`config.mk`:
```
export PLATFORM = ihp-sg13g2
export DESIGN_NAME = seg_frame_decoder
export DESIGN_NICKNAME = d
export VERILOG_FILES = /design/src/rtl/seg_pkg.sv /design/src/rtl/seg_glyph_decode.sv /design/src/rtl/seg_frame_decoder.sv
export SDC_FILE = /design/constraint.sdc
export NUM_CORES = 1
export LEC_CHECK = 0
export ABC_AREA = 1
export BUFFER_PORTS_ARGS = -buffer_cell sg13g2_buf_1
export CAP_MARGIN = 15
export CORE_AREA = 20 20 142 145
export DETAILED_ROUTE_END_ITERATION = 12
export DIE_AREA = 0 0 162 165
export PLACE_DENSITY = 0.73
export SLEW_MARGIN = 15
export SYNTH_ARGS = -nofsm -noshare
export SYNTH_HDL_FRONTEND = slang
export SYNTH_SLANG_ARGS = --single-unit
```
`constraint.sdc`:
```
create_clock -name clk -period 1.7 [get_ports clk]
set_clock_uncertainty 0.1 [all_clocks]
set_input_delay 0.34 -clock clk [delete_from_list [all_inputs] [get_ports clk]]
set_output_delay 0.34 -clock clk [all_outputs]
set_load 0.02 [all_outputs]
```
`src/rtl/seg_pkg.sv`:
```
// Shared definitions for the seven-segment frame decoder: bus fields, glyphs, FSM states.
// Build with SEG_HEX_EN defined to also accept the hex glyphs A..F.
package seg_pkg;

    localparam int SEG_W   = 12;
    localparam int EN_HI   = 11;
    localparam int EN_LO   = 8;
    localparam int DP_BIT  = 7;
    localparam int SEG_HI  = 6;
    localparam int SEG_LO  = 0;

    // Active-high g..a patterns.
    localparam logic [6:0] GLYPH_0 = 7'h3F;
    localparam logic [6:0] GLYPH_1 = 7'h06;
    localparam logic [6:0] GLYPH_2 = 7'h5B;
    localparam logic [6:0] GLYPH_3 = 7'h4F;
    localparam logic [6:0] GLYPH_4 = 7'h66;
    localparam logic [6:0] GLYPH_5 = 7'h6D;
    localparam logic [6:0] GLYPH_6 = 7'h7D;
    localparam logic [6:0] GLYPH_7 = 7'h07;
    localparam logic [6:0] GLYPH_8 = 7'h7F;
    localparam logic [6:0] GLYPH_9 = 7'h6F;
    localparam logic [6:0] GLYPH_A = 7'h77;
    localparam logic [6:0] GLYPH_B = 7'h7C;
    localparam logic [6:0] GLYPH_C = 7'h39;
    localparam logic [6:0] GLYPH_D = 7'h5E;
    localparam logic [6:0] GLYPH_E = 7'h79;
    localparam logic [6:0] GLYPH_F = 7'h71;

    typedef enum logic [1:0] {
        IDLE    = 2'd0,
        SETTLE  = 2'd1,
        CAPTURE = 2'd2,
        HOLD    = 2'd3
    } state_e;

    typedef struct packed {
        logic       err;
        logic [3:0] val;
    } glyph_res_t;

    function automatic glyph_res_t glyph_decode(input logic [6:0] pat);
        glyph_res_t r;
        r.err = 1'b0;
        r.val = 4'd0;
        case (pat)
            GLYPH_0: r.val = 4'd0;
            GLYPH_1: r.val = 4'd1;
            GLYPH_2: r.val = 4'd2;
            GLYPH_3: r.val = 4'd3;
            GLYPH_4: r.val = 4'd4;
            GLYPH_5: r.val = 4'd5;
            GLYPH_6: r.val = 4'd6;
            GLYPH_7: r.val = 4'd7;
            GLYPH_8: r.val = 4'd8;
            GLYPH_9: r.val = 4'd9;
`ifdef SEG_HEX_EN
            GLYPH_A: r.val = 4'd10;
            GLYPH_B: r.val = 4'd11;
            GLYPH_C: r.val = 4'd12;
            GLYPH_D: r.val = 4'd13;
            GLYPH_E: r.val = 4'd14;
            GLYPH_F: r.val = 4'd15;
`endif
            default: r.err = 1'b1;
        endcase
        return r;
    endfunction

endpackage

```
`src/rtl/seg_glyph_decode.sv`:
```
// Combinational glyph decoder: active-high g..a pattern to 4-bit value plus error flag.
// Hex glyphs are accepted only when SEG_HEX_EN is defined.
module seg_glyph_decode
    import seg_pkg::*;
(
    input  logic [6:0] pattern_i,
    output logic [3:0] value_o,
    output logic       err_o
);

    glyph_res_t res;

    always_comb begin
        res     = glyph_decode(pattern_i);
        value_o = res.val;
        err_o   = res.err;
    end

endmodule

```
`src/rtl/seg_frame_decoder.sv`:
```
// Watches the multiplexed active-low seven-segment bus, captures each settled digit
// and publishes complete 4-digit frames. SEG_HEX_EN enables hex glyph decoding.
module seg_frame_decoder
    import seg_pkg::*;
#(
    parameter int SETTLE_CYCLES = 4
) (
    input  logic        clk,
    input  logic        reset,
    input  logic [11:0] segs,
    output logic [15:0] digits,
    output logic [3:0]  dps,
    output logic        frame_valid,
    output logic [3:0]  glyph_err,
    output logic        busy,
    output logic [1:0]  dbg_state_o,
    output logic [3:0]  dbg_seen_o
);

    logic [11:0] sync1_q, sync2_q, latch_q;
    logic [7:0]  cnt_q;
    state_e      state_q;
    logic [15:0] buf_q, digits_q;
    logic [3:0]  dpbuf_q, dps_q, seen_q, seen_d, err_q, cap_sel;
    logic        frame_done_q, frame_valid_q, busy_q, en_ok, dec_err;
    logic [3:0]  dec_val;

    assign en_ok   = $onehot(~sync2_q[EN_HI:EN_LO]);
    assign cap_sel = ~latch_q[EN_HI:EN_LO];

    seg_glyph_decode u_dec (
        .pattern_i (~latch_q[SEG_HI:SEG_LO]),
        .value_o   (dec_val),
        .err_o     (dec_err)
    );

    // A capture on the publish edge must survive the clear of the completed frame.
    always_comb begin
        seen_d = frame_done_q ? 4'b0000 : seen_q;
        if (state_q == CAPTURE) seen_d = seen_d | cap_sel;
    end

    always_ff @(posedge clk or negedge reset) begin
        if (!reset) begin
            sync1_q       <= '1;
            sync2_q       <= '1;
            latch_q       <= '1;
            cnt_q         <= '0;
            state_q       <= IDLE;
            buf_q         <= '0;
            dpbuf_q       <= '0;
            seen_q        <= '0;
            frame_done_q  <= 1'b0;
            digits_q      <= '0;
            dps_q         <= '0;
            frame_valid_q <= 1'b0;
            err_q         <= '0;
            busy_q        <= 1'b0;
        end else begin
            sync1_q       <= segs;
            sync2_q       <= sync1_q;
            seen_q        <= seen_d;
            frame_done_q  <= (state_q == CAPTURE) && (seen_d == 4'b1111);
            frame_valid_q <= frame_done_q;
            if (frame_done_q) begin
                digits_q <= buf_q;
                dps_q    <= dpbuf_q;
            end
            case (state_q)
                IDLE: begin
                    if (en_ok) begin
                        state_q <= SETTLE;
                        busy_q  <= 1'b1;
                        cnt_q   <= 8'd1;
                        latch_q <= sync2_q;
                    end
                end
                SETTLE: begin
                    if (!en_ok) begin
                        state_q <= IDLE;
                        busy_q  <= 1'b0;
                    end else if (sync2_q != latch_q) begin
                        cnt_q   <= 8'd1;
                        latch_q <= sync2_q;
                    end else if (cnt_q >= 8'(SETTLE_CYCLES)) begin
                        state_q <= CAPTURE;
                        busy_q  <= 1'b0;
                    end else begin
                        cnt_q <= cnt_q + 8'd1;
                    end
                end
                CAPTURE: begin
                    for (int i = 0; i < 4; i++) begin
                        if (cap_sel[i]) begin
                            buf_q[4*i +: 4] <= dec_val;
                            dpbuf_q[i]      <= ~latch_q[DP_BIT];
                            if (dec_err) err_q[i] <= 1'b1;
                        end
                    end
                    state_q <= HOLD;
                end
                HOLD: begin
                    if (sync2_q != latch_q) begin
                        if (en_ok) begin
                            state_q <= SETTLE;
                            busy_q  <= 1'b1;
                            cnt_q   <= 8'd1;
                            latch_q <= sync2_q;
                        end else begin
                            state_q <= IDLE;
                        end
                    end
                end
                default: state_q <= IDLE;
            endcase
        end
    end

    assign digits      = digits_q;
    assign dps         = dps_q;
    assign frame_valid = frame_valid_q;
    assign glyph_err   = err_q;
    assign busy        = busy_q;
    assign dbg_state_o = state_q;
    assign dbg_seen_o  = seen_q;

endmodule

```
# --- Yosys cells after proc, flatten, opt, wreduce, memory -nomap -nowiden ---
# Cells that the tools add are included.
totals:
  elab_cells: 100
  in_bits: 14
  output_inout_bits: 32
  ff_bits: 97
classes:
  magnitude_cmp: 1
  n_bitwise: 6
  n_reduce_logical: 16
  mux: 27
  addsub: 4
  eq_ne: 23
ops:
  columns: ["op", "count"]
  rows:
  - ["$eq A7 B7 Y1 const B", 7]
  - ["$mux W12", 4]
  - ["$mux W8", 5]
  - ["$pmux W12 S3", 1]
  - ["$pmux W4 S9", 1]
  - ["$pmux W8 S3", 1]
  - ["$reduce_and A4 Y1", 4]
  - ["$eq A7 B3 Y1 const B", 2]
  - ["$ne A12 B12 Y1", 1]
  - ["$reduce_and A3 Y1", 4]
  - ["$mux W2", 5]
  - ["$reduce_or A10 Y1", 1]
  - ["$ne A3 B3 Y1 const B", 3]
  - ["$add A8 B1 Y8 const B", 1]
  - ["$ge A8 B3 Y1 const B", 1]
  - ["$mux W4", 2]
  - ["$ne A2 B2 Y1 const B", 4]
  - ["$not A4 Y4", 2]
  - ["$pmux W2 S4", 1]
  - ["$reduce_and A2 Y1", 4]
  - ["$eq A7 B6 Y1 const B", 1]
  - ["$not A7 Y7", 1]
  - ["$mux W1", 6]
  - ["$add A1 B1 Y2", 2]
  - ["11 further kinds", 13]

# --- Logic depth before layout (Yosys ltp) ---
# Gate-level depths: netlist (run 1).
logic_depth:
  word_depth: 7
  ltp_mapped: 12
  mapped_depth_nobuf: 10

# --- By module ---
# Synthesis (run 1) repeated with hierarchy kept, for this count alone.
hier_totals:
  cells_unflattened: 374
  area_unflattened_um2: 7215.9
by_module_without_submodules:
  columns: ["module", "seq_area_each_um2", "n_inst", "area_each_um2", "cells_per_inst"]
  rows:
  - ["seg_frame_decoder", 4751.9, 1, 6849.4, 330]
  - ["seg_glyph_decode", 0.0, 1, 366.5, 44]

# --- Worst setup path after synthesis (run 1) ---
# OpenSTA, ideal clock, no wires.
synth_path:
  path_kind: "register -> register"
  start: "register latch_q[4]"
  end: "register latch_q[4]"
  synth_period_minus_slack_ns: 1.262
  required_time_ns: 1.482
  arrival_time_ns: 1.043
  n_path_buf: 2
  setup_ns: 0.118
  stages_incl_launch_ff: 12
  slack_ns: 0.438
  cell_sequence: "dfrbpq_1 -> xnor2_1 -> nand2_1 -> nor2_2 -> nand3_1 -> nor2_2 -> nor2b_2 -> buf_8 -> nand2_2 -> buf_8 -> nand2_2 -> nand2_2"
synth_via:
  elab_chain_len: 3
  elab_cells_between_ends: 7
  classes_between: "eq/ne: 3; mux: 3; reduce/logical: 1"
synth_rtl:
  columns: ["element", "line", "text"]
  rows:
  - ["start, declared", "seg_frame_decoder.sv:20", "logic [11:0] sync1_q, sync2_q, latch_q;"]
  - ["start signal, assigned", "seg_frame_decoder.sv:75", "latch_q <= sync2_q;"]
  - ["start signal, assigned", "seg_frame_decoder.sv:84", "latch_q <= sync2_q;"]
  - ["start signal, assigned", "seg_frame_decoder.sv:108", "latch_q <= sync2_q;"]
  - ["$ne A12 B12 Y1 or $mux W12 (tied branches)", null, null]
  - ["$ne A2 B2 Y1 (no line) or $mux W12 (tied branches)", null, null]
  - ["$reduce_and A4 Y1 (no line) or $pmux W12 S3 (tied branches)", null, null]
# Parallel ways exist; a longest one is shown, timed or not. The select of a mux whose other input is x is not followed.
# A chain may end at the register's enable or synchronous reset.

# --- Final worst setup path (run 1) ---
layout_path:
  start: "register latch_q[6]"
  end: "register latch_q[0]"
layout_via:
  elab_chain_len: 3
  elab_cells_between_ends: 4
  classes_between: "eq/ne: 3; reduce/logical: 1"
layout_rtl:
  columns: ["element", "line"]
  rows:
  - ["$ne A12 B12 Y1 (*)", "seg_frame_decoder.sv:82, seg_frame_decoder.sv:103"]
  - ["$ne A2 B2 Y1 (no line)", null]
  - ["$reduce_and A4 Y1 (no line) (*)", null]
# Every way passes the cells marked *; elsewhere a longest branch is shown, timed or not.

==> out/metrics.json, run 1 <==
{
  "sta": {
    "setup_viol": 0,
    "number_of_max_fanout_violations_in_the_final_report": 1,
    "slew_headroom_pct": 90.7,
    "period_share_pct": 90.7,
    "fmaxAchievable_ghz": 0.648,
    "unrepaired_setup_endpoints_after_global_routing": "no",
    "period_needed_ns": 1.54,
    "setup-tns-final_ns": 0,
    "final.setup.worst_slack_ns": 0.158,
    "worst-slew-pin-transition_ns": 0.233,
    "final_hold_viol_count": 0,
    "final-max-slew-violation-count": 0
  },
  "clock_network": {
    "tritoncts_clock_tree": "done",
    "cell_at_the_root_of_the_clock_tree": "buf_4",
    "clock_sink_count": 97,
    "max-clock-path-buffers": 2,
    "htree_levels": 4,
    "clk_transition_reported_paths_ns": 0.04,
    "postCtsSetupRepairBufs": 0,
    "clock_latency_ns": 0.34,
    "cts_buffers": 17
  },
  "detailed_routing": {
    "initial_drc_count": 111,
    "maxUsedRoutingLayer": "Metal4",
    "totalWireLength_mm": 10.1,
    "postRouteAntennaNets": 0,
    "firstDrtPassIters": 4,
    "viasPerCell": 5.55,
    "route.detailed.wl_per_inst_um": 20.8,
    "remaining_drc_errors": 0,
    "metal3WireLength_mm": 4.45,
    "detail_route.wirelength.metal2_mm": 5.48,
    "detailroute.via_count": 2685,
    "route.metal4.wl_um": 165
  },
  "power": {
    "p_clk_share_pct": 19.9,
    "netSwitchingFraction_pct": 22.5,
    "ir_drop_uv": 11100,
    "post-layout-total-power_w": 0.00647,
    "pwr-share-seq_pct": 62.9,
    "power.density_cell_area_mw_per_mm2": 766,
    "switchingPower_w": 0.00146,
    "cellInternalPower_w": 0.00501,
    "part_of_the_power_in_combinational_logic_pct": 17.2,
    "leakage_power_nw": 436
  },
  "synthesis": {
    "seq_area_frac_synth_pct": 64.5,
    "synth_cells": 374,
    "avgSynthCellArea_um2": 19.7,
    "ys_ff_latch": 97,
    "syn_nets": 388,
    "post_synth_num_cell_types": 22,
    "netlist_area_mm2": 0.00737,
    "synth-warning-count": 1
  },
  "worst_setup_path": {
    "timing.critical_path.fanout_max": 8,
    "worst-endpoint-arrival_ns": 1.66,
    "crit_end_category": "flip-flop",
    "cp_common_cell": "nand2_2",
    "max_stage_delay_ns": 0.27,
    "critical_path_required_ns": 1.82,
    "startpoint_type": "flip-flop",
    "timing_worst_setup_path_type": "flip-flop to flip-flop",
    "worstPathCellList": "xnor2_1 > nand2_2 > nor2_2 > nand3_1 > nor2_2 > nor2b_2 > nand2_2 > buf_2 > nand2_2 > nand2_2",
    "crit_path_top_delay_cell": "dfrbpq_1"
  },
  "placed_design": {
    "globalplace.congestion": 0.496,
    "place.port_buffers": 45,
    "hpwl_mm": 7.81,
    "pre_cts_slack_ns": 0.195,
    "placedCellCount": 440
  },
  "global_route": {
    "gr-usage-all-layers_pct": 5.46,
    "global_route.overflow_total": 0,
    "grt_pass1_wl_mm": 16.8,
    "initial_antenna_violation_count": 0,
    "largest_net_degree_at_the_start_of_global_routing": 17,
    "grt_pass1_vias": 2796
  },
  "layout": {
    "finish.net_count": 485,
    "n_fill_cell": 776,
    "post_route_cells_drive_above_1_share_pct": 10.5,
    "fin_cells": 484,
    "layout-area-overhead-vs-synth_pct": 14.7,
    "antennaDiodeCount": 0
  },
  "floorplanning": {
    "initial_core_util_pct": 50.2,
    "num_tap_cells": 0,
    "placementRows": 32,
    "ios": 46,
    "floorplan.die.height_um": 165,
    "die-area_mm2": 0.0267,
    "core_area_mm2": 0.0147,
    "floorplan.die.width_um": 162
  },
  "status": {
    "violations": "max-fanout violations",
    "run_status": "finished with violations"
  },
  "run": {
    "cap_viol_max_count": 0
  },
  "hold_path": {
    "type_of_the_most_critical_hold_path": "flip-flop to flip-flop"
  }
}
## worst max-delay path: cells and delay by family, from the launching register on
family | cells | cell delay (ns)
XOR/XNOR | 1 | 0.17
buffers and inverters | 1 | 0.17
flip-flops | 1 | 0.27
AND/OR/NAND/NOR | 8 | 0.69
## cells in the final DEF, fill, tap and decap left out
| cell | Yosys | final |
|---|---|---|
| nand3_1 | 30 | 30 |
| nand2_1 | 44 | 44 |
| dfrbpq_1 | 97 | 97 |
| o21ai_1 | 19 | 19 |
| mux2_1 | 20 | 20 |
| buf_2 | 0 | 5 |
| buf_4 | 1 | 1 |
| and2_1 | 4 | 4 |
| nor2_1 | 28 | 28 |
| xnor2_1 | 14 | 14 |
| buf_8 | 4 | 16 |
| dlygate4sd3_1 | 0 | 12 |
| nand3b_1 | 2 | 2 |
| nor2_2 | 3 | 3 |
| a21oi_1 | 17 | 17 |
| nor2b_2 | 2 | 2 |
| buf_1 | 5 | 71 |
| xor2_1 | 3 | 3 |
| nor4_1 | 2 | 2 |
| a22oi_1 | 1 | 1 |
| nand4_1 | 1 | 1 |
| nand2_2 | 24 | 24 |
| nor3_1 | 8 | 8 |
| inv_1 | 45 | 60 |
## logic make-up (layout without fill, tap and decap cells)
logic type             count (synthesis)  count (layout)  synth area share, %
AND/OR/NAND/NOR                      148             148                 17.4
XOR/XNOR                              17              17                 3.35
multiplexers                          20              20                 4.92
AO/OA/AOI/OAI                         37              37                 4.58
buffers and inverters                 55             165                 5.29
flip-flops                            97              97                 64.5
## cell type report
type	count	area (um2)	area share, %
Sequential cell	97	4750	56.2
Timing Repair Buffer	88	757	8.95
Inverter	45	245	2.90
Clock buffer	17	392	4.64
Clock inverter	15	81.6	0.966
Multi-Input combinational cell	222	2230	26.4
## power by group through the flow
stage | Sequential [W] | Combinational, W | Clock (W)
6_report | 0.00407 | 0.00111 | 0.00129
5_1_grt | 0.00413 | 0.00125 | 0.00140
4_1_cts | 0.00408 | 0.00113 | 0.00132
3_5_place_dp | 0.00412 | 0.00111 | 0
3_3_place_gp | 0.00410 | 0.00108 | 0
2_1_floorplan | 0.00419 | 0.000682 | 0
## cells in the mapped netlist
cell type  count  share of area (%)
a21oi_1       17                2.1
a22oi_1        1               0.15
and2_1         4               0.49
buf_1          5               0.49
buf_4          1               0.20
buf_8          4                1.3
dfrbpq_1      97                 64
inv_1         45                3.3
mux2_1        20                4.9
nand2_1       44                4.3
nand2_2       24                3.5
nand3_1       30                3.7
nand3b_1       2               0.34
nand4_1        1               0.15
nor2_1        28                2.8
nor2_2         3               0.44
nor2b_2        2               0.34
nor3_1         8               0.98
nor4_1         2               0.30
o21ai_1       19                2.3
xnor2_1       14                2.8
xor2_1         3               0.59
## what timing repair did
item | in CTS | in global routing
endpoints found under the hold margin | 12 | 0
endpoints found under the setup margin | 0 | 0
resized for setup | 0 | 0
hold buffers | 12 | 0
## metrics by stage
stage	area [um2]	hold slack (ns)	util, %
6_report	8460	0.0928	57.6
5_1_grt	8460	0.0956	57.6
3_3_place_gp	7790	0.0841	53.0
3_5_place_dp	7790	0.0842	53.0
4_1_cts	8460	0.0922	57.6
2_1_floorplan	7370	0.0836	-
## final timing paths
check	from	to	slack, ns	cells after the start
worst max-delay path	latch_q[6]	latch_q[0]	0.16	10
worst min-delay path	sync1_q[3]	sync2_q[3]	0.09	0
worst max register to register	latch_q[6]	latch_q[0]	0.16	10
worst min register to register	sync1_q[3]	sync2_q[3]	0.09	0
max in group asynchronous	reset	dbg_seen_o[1]	0.84	3
min in group asynchronous	reset	buf_q[6]	0.33	2
## flip-flops by register name, indices dropped and copies added, names as in the netlist, 4 cells and up
| name | flops |
|---|---|
| dpbuf_q | 4 |
| digits | 16 |
| dbg_seen_o | 4 |
| latch_q | 12 |
| dps | 4 |
| sync1_q | 12 |
| sync2_q | 12 |
| glyph_err | 4 |
| cnt_q | 8 |
| buf_q | 16 |
## routing by layer
layer / track usage (%) / vias to the layer above
Metal5: 0 / -
Metal4: 0 / 0
Metal3: 8.63 / 36
Metal2: 13.9 / 1163
Metal1: - / 1486
Note: power is estimated with default switching activity, not from simulation.
==> run 2, diff against run 1 <==
==> constraint.sdc (replaced) <==
create_clock -name clk -period 1.7 [get_ports clk]
set_clock_uncertainty 0.1 [all_clocks]
set_input_delay 0.425 -clock clk [delete_from_list [all_inputs] [get_ports clk]]
set_output_delay 0.425 -clock clk [all_outputs]
set_load 0.02 [all_outputs]
==> run 2 against run 1 <==
  * The run still ends with max-fanout violations unresolved
  * Sequential power about the same
  * Non-clock buffer count decreased by 13
  * Global-route usage up 0.17 points
  * Maximum frequency about the same
  * Sequential cell count stayed put
  * Largest cell class unchanged
  * Highest routed layer is now Metal5
==> out/metrics.json, run 2 (synthesis results as in run 1) <==
{
  "clock_network": {
    "clock_latency": {"value": 0.34, "unit": "ns", "change": "about the same"},
    "postCtsSetupRepairBufs": {"value": 0, "change": "unchanged"},
    "htree_levels": {"value": 4, "change": "unchanged"},
    "cell_at_the_root_of_the_clock_tree": {"value": "buf_4", "change": "unchanged"},
    "max-clock-path-buffers": {"value": 2, "change": "unchanged"},
    "cts.hold.buffers_added": {"value": 0, "change": "was 12"},
    "clock_sink_count": {"value": 97, "change": "unchanged"},
    "cts_buffers": {"value": 17, "change": "unchanged"},
    "clk_transition_reported_paths": {"value": 0.04, "unit": "ns", "change": "about the same"},
    "tritoncts_clock_tree": {"value": "done", "change": "unchanged"},
    "cts_resized": {"value": 0, "change": "unchanged"}
  },
  "detailed_routing": {
    "postRouteAntennaNets": {"value": 0, "change": "unchanged"},
    "route.detailed.wl_per_inst": {"value": 21.5, "unit": "um", "change": "was 20.8 um"},
    "totalWireLength": {"value": 10.1, "unit": "mm", "change": "about the same"},
    "remaining_drc_errors": {"value": 0, "change": "unchanged"},
    "viasPerCell": {"value": 5.69, "change": "was 5.55"},
    "firstDrtPassIters": {"value": 4, "change": "unchanged"},
    "detailroute.via_count": {"value": 2681, "change": "was 2685"},
    "initial_drc_count": {"value": 130, "change": "was 111"}
  },
  "hold_path": {
    "worst_hold_startpoint": {"value": "sync1_q[2]", "change": "was sync1_q[3]"},
    "type_of_the_most_critical_hold_path": {"value": "flip-flop to flip-flop", "change": "unchanged"},
    "min_delay_path_depth": {"value": 0, "change": "unchanged"},
    "holdPathEnd": {"value": "sync2_q[2]", "change": "was sync2_q[3]"}
  },
  "layout": {
    "n_fill_cell": {"value": 760, "change": "was 776"},
    "finish.net_count": {"value": 472, "change": "was 485"},
    "post_route_cells_drive_above_1_share": {"value": 12.3, "unit": "%", "change": "was 10.5%"},
    "final_cell_area": {"value": 0.00830, "unit": "mm2", "change": "was 0.00846 mm2"},
    "antennaDiodeCount": {"value": 0, "change": "unchanged"},
    "layout-area-overhead-vs-synth": {"value": 12.6, "unit": "%", "change": "was 14.7%"},
    "most_common_library_cell_in_the_layout_ignoring_fill_and_taps": {"value": "dfrbpq_1", "change": "unchanged"},
    "mostFrequentLayoutCells": {"value": "dfrbpq_1 (97), buf_1 (63), inv_1 (60), nand2_1 (44), nand3_1 (30)", "change": "was dfrbpq_1 (97), buf_1 (71), inv_1 (60), nand2_1 (44), nand3_1 (30)"}
  },
  "floorplanning": {
    "floorplan.die.height": {"value": 165, "unit": "um", "change": "unchanged"},
    "core_area": {"value": 0.0147, "unit": "mm2", "change": "unchanged"},
    "initial_core_util": {"value": 50.2, "unit": "%", "change": "unchanged"},
    "placementRows": {"value": 32, "change": "unchanged"},
    "ios": {"value": 46, "change": "unchanged"},
    "die-area": {"value": 0.0267, "unit": "mm2", "change": "unchanged"},
    "floorplan.die.width": {"value": 162, "unit": "um", "change": "unchanged"},
    "num_tap_cells": {"value": 0, "change": "unchanged"}
  },
  "sta": {
    "setup_viol": {"value": 0, "change": "unchanged"},
    "final-max-slew-violation-count": {"value": 0, "change": "unchanged"},
    "worst-slew-pin-transition": {"value": 0.267, "unit": "ns", "change": "was 0.233 ns"},
    "number_of_max_fanout_violations_in_the_final_report": {"value": 1, "change": "unchanged"},
    "slew_headroom": {"value": 89.3, "unit": "%", "change": "was 90.7%"},
    "period_share": {"value": 90.7, "unit": "%", "change": "about the same"},
    "final_hold_viol_count": {"value": 0, "change": "unchanged"},
    "unrepaired_setup_endpoints_after_global_routing": {"value": "no", "change": "unchanged"},
    "period_needed": {"value": 1.54, "unit": "ns", "change": "about the same"},
    "fmaxAchievable": {"value": 0.649, "unit": "GHz", "change": "was 0.648 GHz"},
    "setup-tns-final": {"value": 0, "unit": "ns", "change": "unchanged"}
  },
  "global_route": {
    "grt_pass1_wl": {"value": 17.0, "unit": "mm", "change": "was 16.8 mm"},
    "initial_antenna_violation_count": {"value": 0, "change": "unchanged"},
    "gr-usage-all-layers": {"value": 5.63, "unit": "%", "change": "was 5.46%"},
    "global_route.overflow_total": {"value": 0, "change": "unchanged"},
    "largest_net_degree_at_the_start_of_global_routing": {"value": 17, "change": "unchanged"},
    "grt_pass1_vias": {"value": 2744, "change": "was 2796"}
  },
  "status": {
    "run_status": {"value": "finished with violations", "change": "unchanged"},
    "violations": {"value": "max-fanout violations", "change": "unchanged"}
  },
  "worst_setup_path": {
    "timing.critical_path.fanout_max": {"value": 8, "change": "unchanged"},
    "rr_worst_depth": {"value": 10, "change": "unchanged"},
    "startpoint_type": {"value": "flip-flop", "change": "unchanged"},
    "critical_path.reg2reg.endpoint": {"value": "latch_q[6]", "change": "was latch_q[0]"},
    "critical_path_required": {"value": 1.82, "unit": "ns", "change": "about the same"},
    "timing_worst_setup_path_type": {"value": "flip-flop to flip-flop", "change": "unchanged"},
    "crit_end_category": {"value": "flip-flop", "change": "unchanged"},
    "reg2reg_setup_slack": {"value": 0.16, "unit": "ns", "change": "about the same"},
    "timing.rr.start": {"value": "latch_q[6]", "change": "unchanged"},
    "worst-endpoint-arrival": {"value": 1.66, "unit": "ns", "change": "about the same"}
  },
  "power": {
    "ir_drop": {"value": 13100, "unit": "uV", "change": "was 11100 uV"},
    "leakage_power": {"value": 449, "unit": "nW", "change": "was 436 nW"},
    "power.density_cell_area": {"value": 780, "unit": "mW/mm2", "change": "was 766 mW/mm2"}
  },
  "placed_design": {
    "dpl-instance-area": {"value": 0.00783, "unit": "mm2", "change": "was 0.00779 mm2"},
    "hpwl": {"value": 7.77, "unit": "mm", "change": "was 7.81 mm"},
    "place.port_buffers": {"value": 45, "change": "unchanged"},
    "globalplace.congestion": {"value": 0.496, "change": "about the same"}
  },
  "run": {
    "cap_viol_max_count": {"value": 0, "change": "unchanged"}
  }
}
[run 2: how the worst max path moves through the flow]
| stage | startpoint | endpoint | slack, ns |
|---|---|---|---|
| after floorplan | latch_q[4] | latch_q[4] | 0.44 |
| after global placement | latch_q[6] | latch_q[2] | 0.26 |
| after detailed placement | latch_q[6] | latch_q[6] | 0.18 |
| after CTS | latch_q[6] | latch_q[6] | 0.16 |
| after global routing | latch_q[1] | cnt_q[1] | 0.01 |
| final | latch_q[6] | latch_q[6] | 0.16 |
[run 2: worst max-delay path, cell delays in order (launching register included)]
cell and delay, ns:
dfrbpq_1 0.27, xnor2_1 0.16, nand2_2 0.07, nor2_2 0.07
nand3_1 0.20, nor2_2 0.13, nor2b_2 0.08, nand2_2 0.07
buf_2 0.17, nand2_2 0.07, nand2_2 0.03
[run 2: layout make-up]
cell class                 instances  area (um2)  share of cell area (%)
sequential                        97        4750                    57.3
multi-input combinational        222        2230                    26.8
inverter                          45         245                    2.95
clock buffer                      17         392                    4.72
clock inverter                    15        81.6                   0.984
timing repair buffer              75         601                    7.24
[run 2: routing by layer]
layer   up-vias  global-route usage (%)  routed length [um]
Metal1     1465                       -                   -
Metal2     1143                    14.4                5170
Metal3       71                    8.76                4520
Metal4        2                  0.0700                 444
Metal5        -                       0                  18
[run 2: per-stage QoR]
step | util (%) | std cells | power, W | hold WS (ns) | setup WS, ns
after floorplan | - | 374 | 0.00488 | 0.0836 | 0.438
after global placement | 53.3 | 439 | 0.00519 | 0.0839 | 0.264
after detailed placement | 53.3 | 439 | 0.00522 | 0.0842 | 0.179
after CTS | 56.5 | 471 | 0.00654 | 0.0740 | 0.162
after global routing | 56.5 | 471 | 0.00678 | 0.0534 | 0.0136
final | 56.5 | 471 | 0.00647 | 0.0877 | 0.158
[run 2: where the power goes]
group	internal, W	switching (W)
Combinational	0.000437	0.000665
Clock	0.000737	0.000561
Sequential	0.00383	0.000236
Total	0.00501	0.00146
==> run 3, diff against run 2 <==
clock period = 1.69 ns   (was 1.7 ns; I/O delays follow)
==> run 3 against run 2 <==
  * Clock power about the same
  * Clock-buffer cell count unchanged
  * Sequential power about the same
  * Largest cell class unchanged
  * Sequential share of layout area about the same
  * The flow still finishes with violations (max-fanout violations)
  * Core utilization about the same
  * Global-route usage down 0.17 points
==> out/metrics.json, run 3 (synthesis results as in run 1) <==
{
  "power": {
    "leakage_power": {"value": 445, "unit": "nW", "change": "was 449 nW"},
    "ir_drop": {"value": 12100, "unit": "uV", "change": "was 13100 uV"},
    "power.density_cell_area": {"value": 784, "unit": "mW/mm2", "change": "was 780 mW/mm2"}
  },
  "clock_network": {
    "cts.hold.buffers_added": {"value": 0, "change": "unchanged"},
    "clk_transition_reported_paths": {"value": 0.04, "unit": "ns", "change": "about the same"},
    "clock_latency": {"value": 0.34, "unit": "ns", "change": "about the same"},
    "clock_sink_count": {"value": 97, "change": "unchanged"},
    "cts_buffers": {"value": 17, "change": "unchanged"},
    "tritoncts_clock_tree": {"value": "done", "change": "unchanged"},
    "htree_levels": {"value": 4, "change": "unchanged"},
    "cell_at_the_root_of_the_clock_tree": {"value": "buf_4", "change": "unchanged"},
    "postCtsSetupRepairBufs": {"value": 0, "change": "unchanged"},
    "max-clock-path-buffers": {"value": 2, "change": "unchanged"},
    "cts_resized": {"value": 0, "change": "unchanged"}
  },
  "floorplanning": {
    "floorplan.die.width": {"value": 162, "unit": "um", "change": "unchanged"},
    "core_area": {"value": 0.0147, "unit": "mm2", "change": "unchanged"},
    "ios": {"value": 46, "change": "unchanged"},
    "placementRows": {"value": 32, "change": "unchanged"},
    "die-area": {"value": 0.0267, "unit": "mm2", "change": "unchanged"},
    "num_tap_cells": {"value": 0, "change": "unchanged"},
    "floorplan.die.height": {"value": 165, "unit": "um", "change": "unchanged"},
    "initial_core_util": {"value": 50.2, "unit": "%", "change": "unchanged"}
  },
  "worst_setup_path": {
    "timing.critical_path.fanout_max": {"value": 8, "change": "unchanged"},
    "family_with_the_most_delay_on_the_worst_path": {"value": "simple AND/OR/NAND/NOR gates", "change": "unchanged"},
    "cp_num_cells": {"value": 10, "change": "unchanged"},
    "worstPathCellList": {"value": "xnor2_1 > nand2_2 > nor2_2 > nand3_1 > nor2_2 > nor2b_2 > nand2_2 > buf_2 > nand2_2 > nand2_2", "change": "unchanged"},
    "rr_worst_depth": {"value": 10, "change": "unchanged"},
    "crit_end_category": {"value": "flip-flop", "change": "unchanged"},
    "crit_path_top_delay_cell": {"value": "dfrbpq_1", "change": "unchanged"},
    "timing_worst_setup_path_type": {"value": "flip-flop to flip-flop", "change": "unchanged"},
    "startpoint_type": {"value": "flip-flop", "change": "unchanged"},
    "cp_common_cell": {"value": "nand2_2", "change": "unchanged"},
    "worst-endpoint-arrival": {"value": 1.64, "unit": "ns", "change": "was 1.66 ns"},
    "critical_path_required": {"value": 1.81, "unit": "ns", "change": "was 1.82 ns"},
    "max_stage_delay": {"value": 0.27, "unit": "ns", "change": "about the same"},
    "worstPathBufferInverterCount": {"value": 1, "change": "unchanged"}
  },
  "placed_design": {
    "dpl-instance-area": {"value": 0.00783, "unit": "mm2", "change": "about the same"},
    "place.port_buffers": {"value": 45, "change": "unchanged"},
    "hpwl": {"value": 7.83, "unit": "mm", "change": "was 7.77 mm"},
    "placedCellCount": {"value": 439, "change": "unchanged"},
    "globalplace.congestion": {"value": 0.495, "change": "was 0.496"}
  },
  "sta": {
    "setup_viol": {"value": 0, "change": "unchanged"},
    "hold_ws": {"value": 0.0863, "unit": "ns", "change": "was 0.0877 ns"},
    "fmaxAchievable": {"value": 0.661, "unit": "GHz", "change": "was 0.649 GHz"},
    "unrepaired_setup_endpoints_after_global_routing": {"value": "no", "change": "unchanged"},
    "worst-slew-pin-transition": {"value": 0.277, "unit": "ns", "change": "was 0.267 ns"},
    "final_hold_viol_count": {"value": 0, "change": "unchanged"},
    "slew_headroom": {"value": 88.9, "unit": "%", "change": "was 89.3%"},
    "number_of_max_fanout_violations_in_the_final_report": {"value": 1, "change": "unchanged"},
    "period_share": {"value": 89.5, "unit": "%", "change": "was 90.7%"},
    "setup-tns-final": {"value": 0, "unit": "ns", "change": "unchanged"},
    "final-max-slew-violation-count": {"value": 0, "change": "unchanged"},
    "period_needed": {"value": 1.51, "unit": "ns", "change": "was 1.54 ns"}
  },
  "layout": {
    "multi_input_area": {"value": 0.00223, "unit": "mm2", "change": "unchanged"},
    "final_cell_area": {"value": 0.00830, "unit": "mm2", "change": "about the same"},
    "n_fill_cell": {"value": 779, "change": "was 760"},
    "utilization": {"value": 56.5, "unit": "%", "change": "about the same"},
    "area.sequential": {"value": 0.00475, "unit": "mm2", "change": "unchanged"},
    "mostFrequentLayoutCells": {"value": "dfrbpq_1 (97), buf_1 (65), inv_1 (60), nand2_1 (44), nand3_1 (30)", "change": "was dfrbpq_1 (97), buf_1 (63), inv_1 (60), nand2_1 (44), nand3_1 (30)"},
    "post_route_cells_drive_above_1_share": {"value": 11.9, "unit": "%", "change": "was 12.3%"},
    "most_common_library_cell_in_the_layout_ignoring_fill_and_taps": {"value": "dfrbpq_1", "change": "unchanged"},
    "antennaDiodeCount": {"value": 0, "change": "unchanged"},
    "finish.net_count": {"value": 472, "change": "unchanged"},
    "fin_cells": {"value": 471, "change": "unchanged"},
    "layout-area-overhead-vs-synth": {"value": 12.6, "unit": "%", "change": "about the same"}
  },
  "global_route": {
    "largest_net_degree_at_the_start_of_global_routing": {"value": 17, "change": "unchanged"},
    "gr-usage-all-layers": {"value": 5.47, "unit": "%", "change": "was 5.63%"},
    "grt_pass1_wl": {"value": 16.6, "unit": "mm", "change": "was 17.0 mm"},
    "initial_antenna_violation_count": {"value": 0, "change": "unchanged"},
    "grt_pass1_vias": {"value": 2737, "change": "was 2744"},
    "global_route.overflow_total": {"value": 0, "change": "unchanged"}
  },
  "status": {
    "run_status": {"value": "finished with violations", "change": "unchanged"},
    "violations": {"value": "max-fanout violations", "change": "unchanged"}
  },
  "detailed_routing": {
    "postRouteAntennaNets": {"value": 0, "change": "unchanged"},
    "initial_drc_count": {"value": 104, "change": "was 130"},
    "totalWireLength": {"value": 10.1, "unit": "mm", "change": "about the same"},
    "detailroute.via_count": {"value": 2660, "change": "was 2681"},
    "route.detailed.wl_per_inst": {"value": 21.5, "unit": "um", "change": "about the same"},
    "remaining_drc_errors": {"value": 0, "change": "unchanged"},
    "firstDrtPassIters": {"value": 4, "change": "unchanged"},
    "viasPerCell": {"value": 5.65, "change": "was 5.69"}
  },
  "hold_path": {
    "type_of_the_most_critical_hold_path": {"value": "input pin to flip-flop", "change": "was flip-flop to flip-flop"},
    "min_delay_path_depth": {"value": 2, "change": "was 0"}
  },
  "run": {
    "cap_viol_max_count": {"value": 0, "change": "unchanged"}
  }
}
[run 3: cell types whose count changed in the layout (fill, tap and decap cells not counted)]
cell,change
buf_2,-3
buf_1,+2
buf_4,+1
[run 3: worst paths after layout]
check | start | to | slack (ns)
setup / recovery | latch_q[6] | latch_q[2] | 0.18
hold / removal | segs[10] | sync1_q[10] | 0.09
setup reg to reg | latch_q[6] | latch_q[2] | 0.18
hold reg to reg | sync1_q[0] | sync2_q[0] | 0.09
max in group asynchronous | reset | buf_q[12] | 0.72
min in group asynchronous | reset | cnt_q[2] | 0.39
[run 3: stage by stage]
stage / setup WS [ns] / total power (W)
2_1_floorplan: 0.428 / 0.00490
3_3_place_gp: 0.254 / 0.00522
3_5_place_dp: 0.190 / 0.00526
4_1_cts: 0.175 / 0.00657
5_1_grt: 0.0364 / 0.00681
6_report: 0.177 / 0.00651
[run 3: power by group]
| group | internal (W) | switching (W) |
|---|---|---|
| registers | 0.00386 | 0.000240 |
| clock network | 0.000741 | 0.000557 |
| logic | 0.000439 | 0.000675 |
[run 3: final cells by class]
class / instances / share of cell area (%)
multi-input combinational: 222 / 26.8
clock buffer: 17 / 4.72
clock inverter: 15 / 0.984
sequential: 97 / 57.2
inverter: 45 / 2.95
timing repair buffer: 75 / 7.26
[run 3: metal layers]
metal	GRT usage (%)	wire, um	part of all wire, %	vias to the layer above
Metal1	-	-	-	1463
Metal2	13.9	5400	53	1147
Metal3	8.65	4480	44	50
Metal4	0	235	2.3	0
Metal5	0	0	0	-
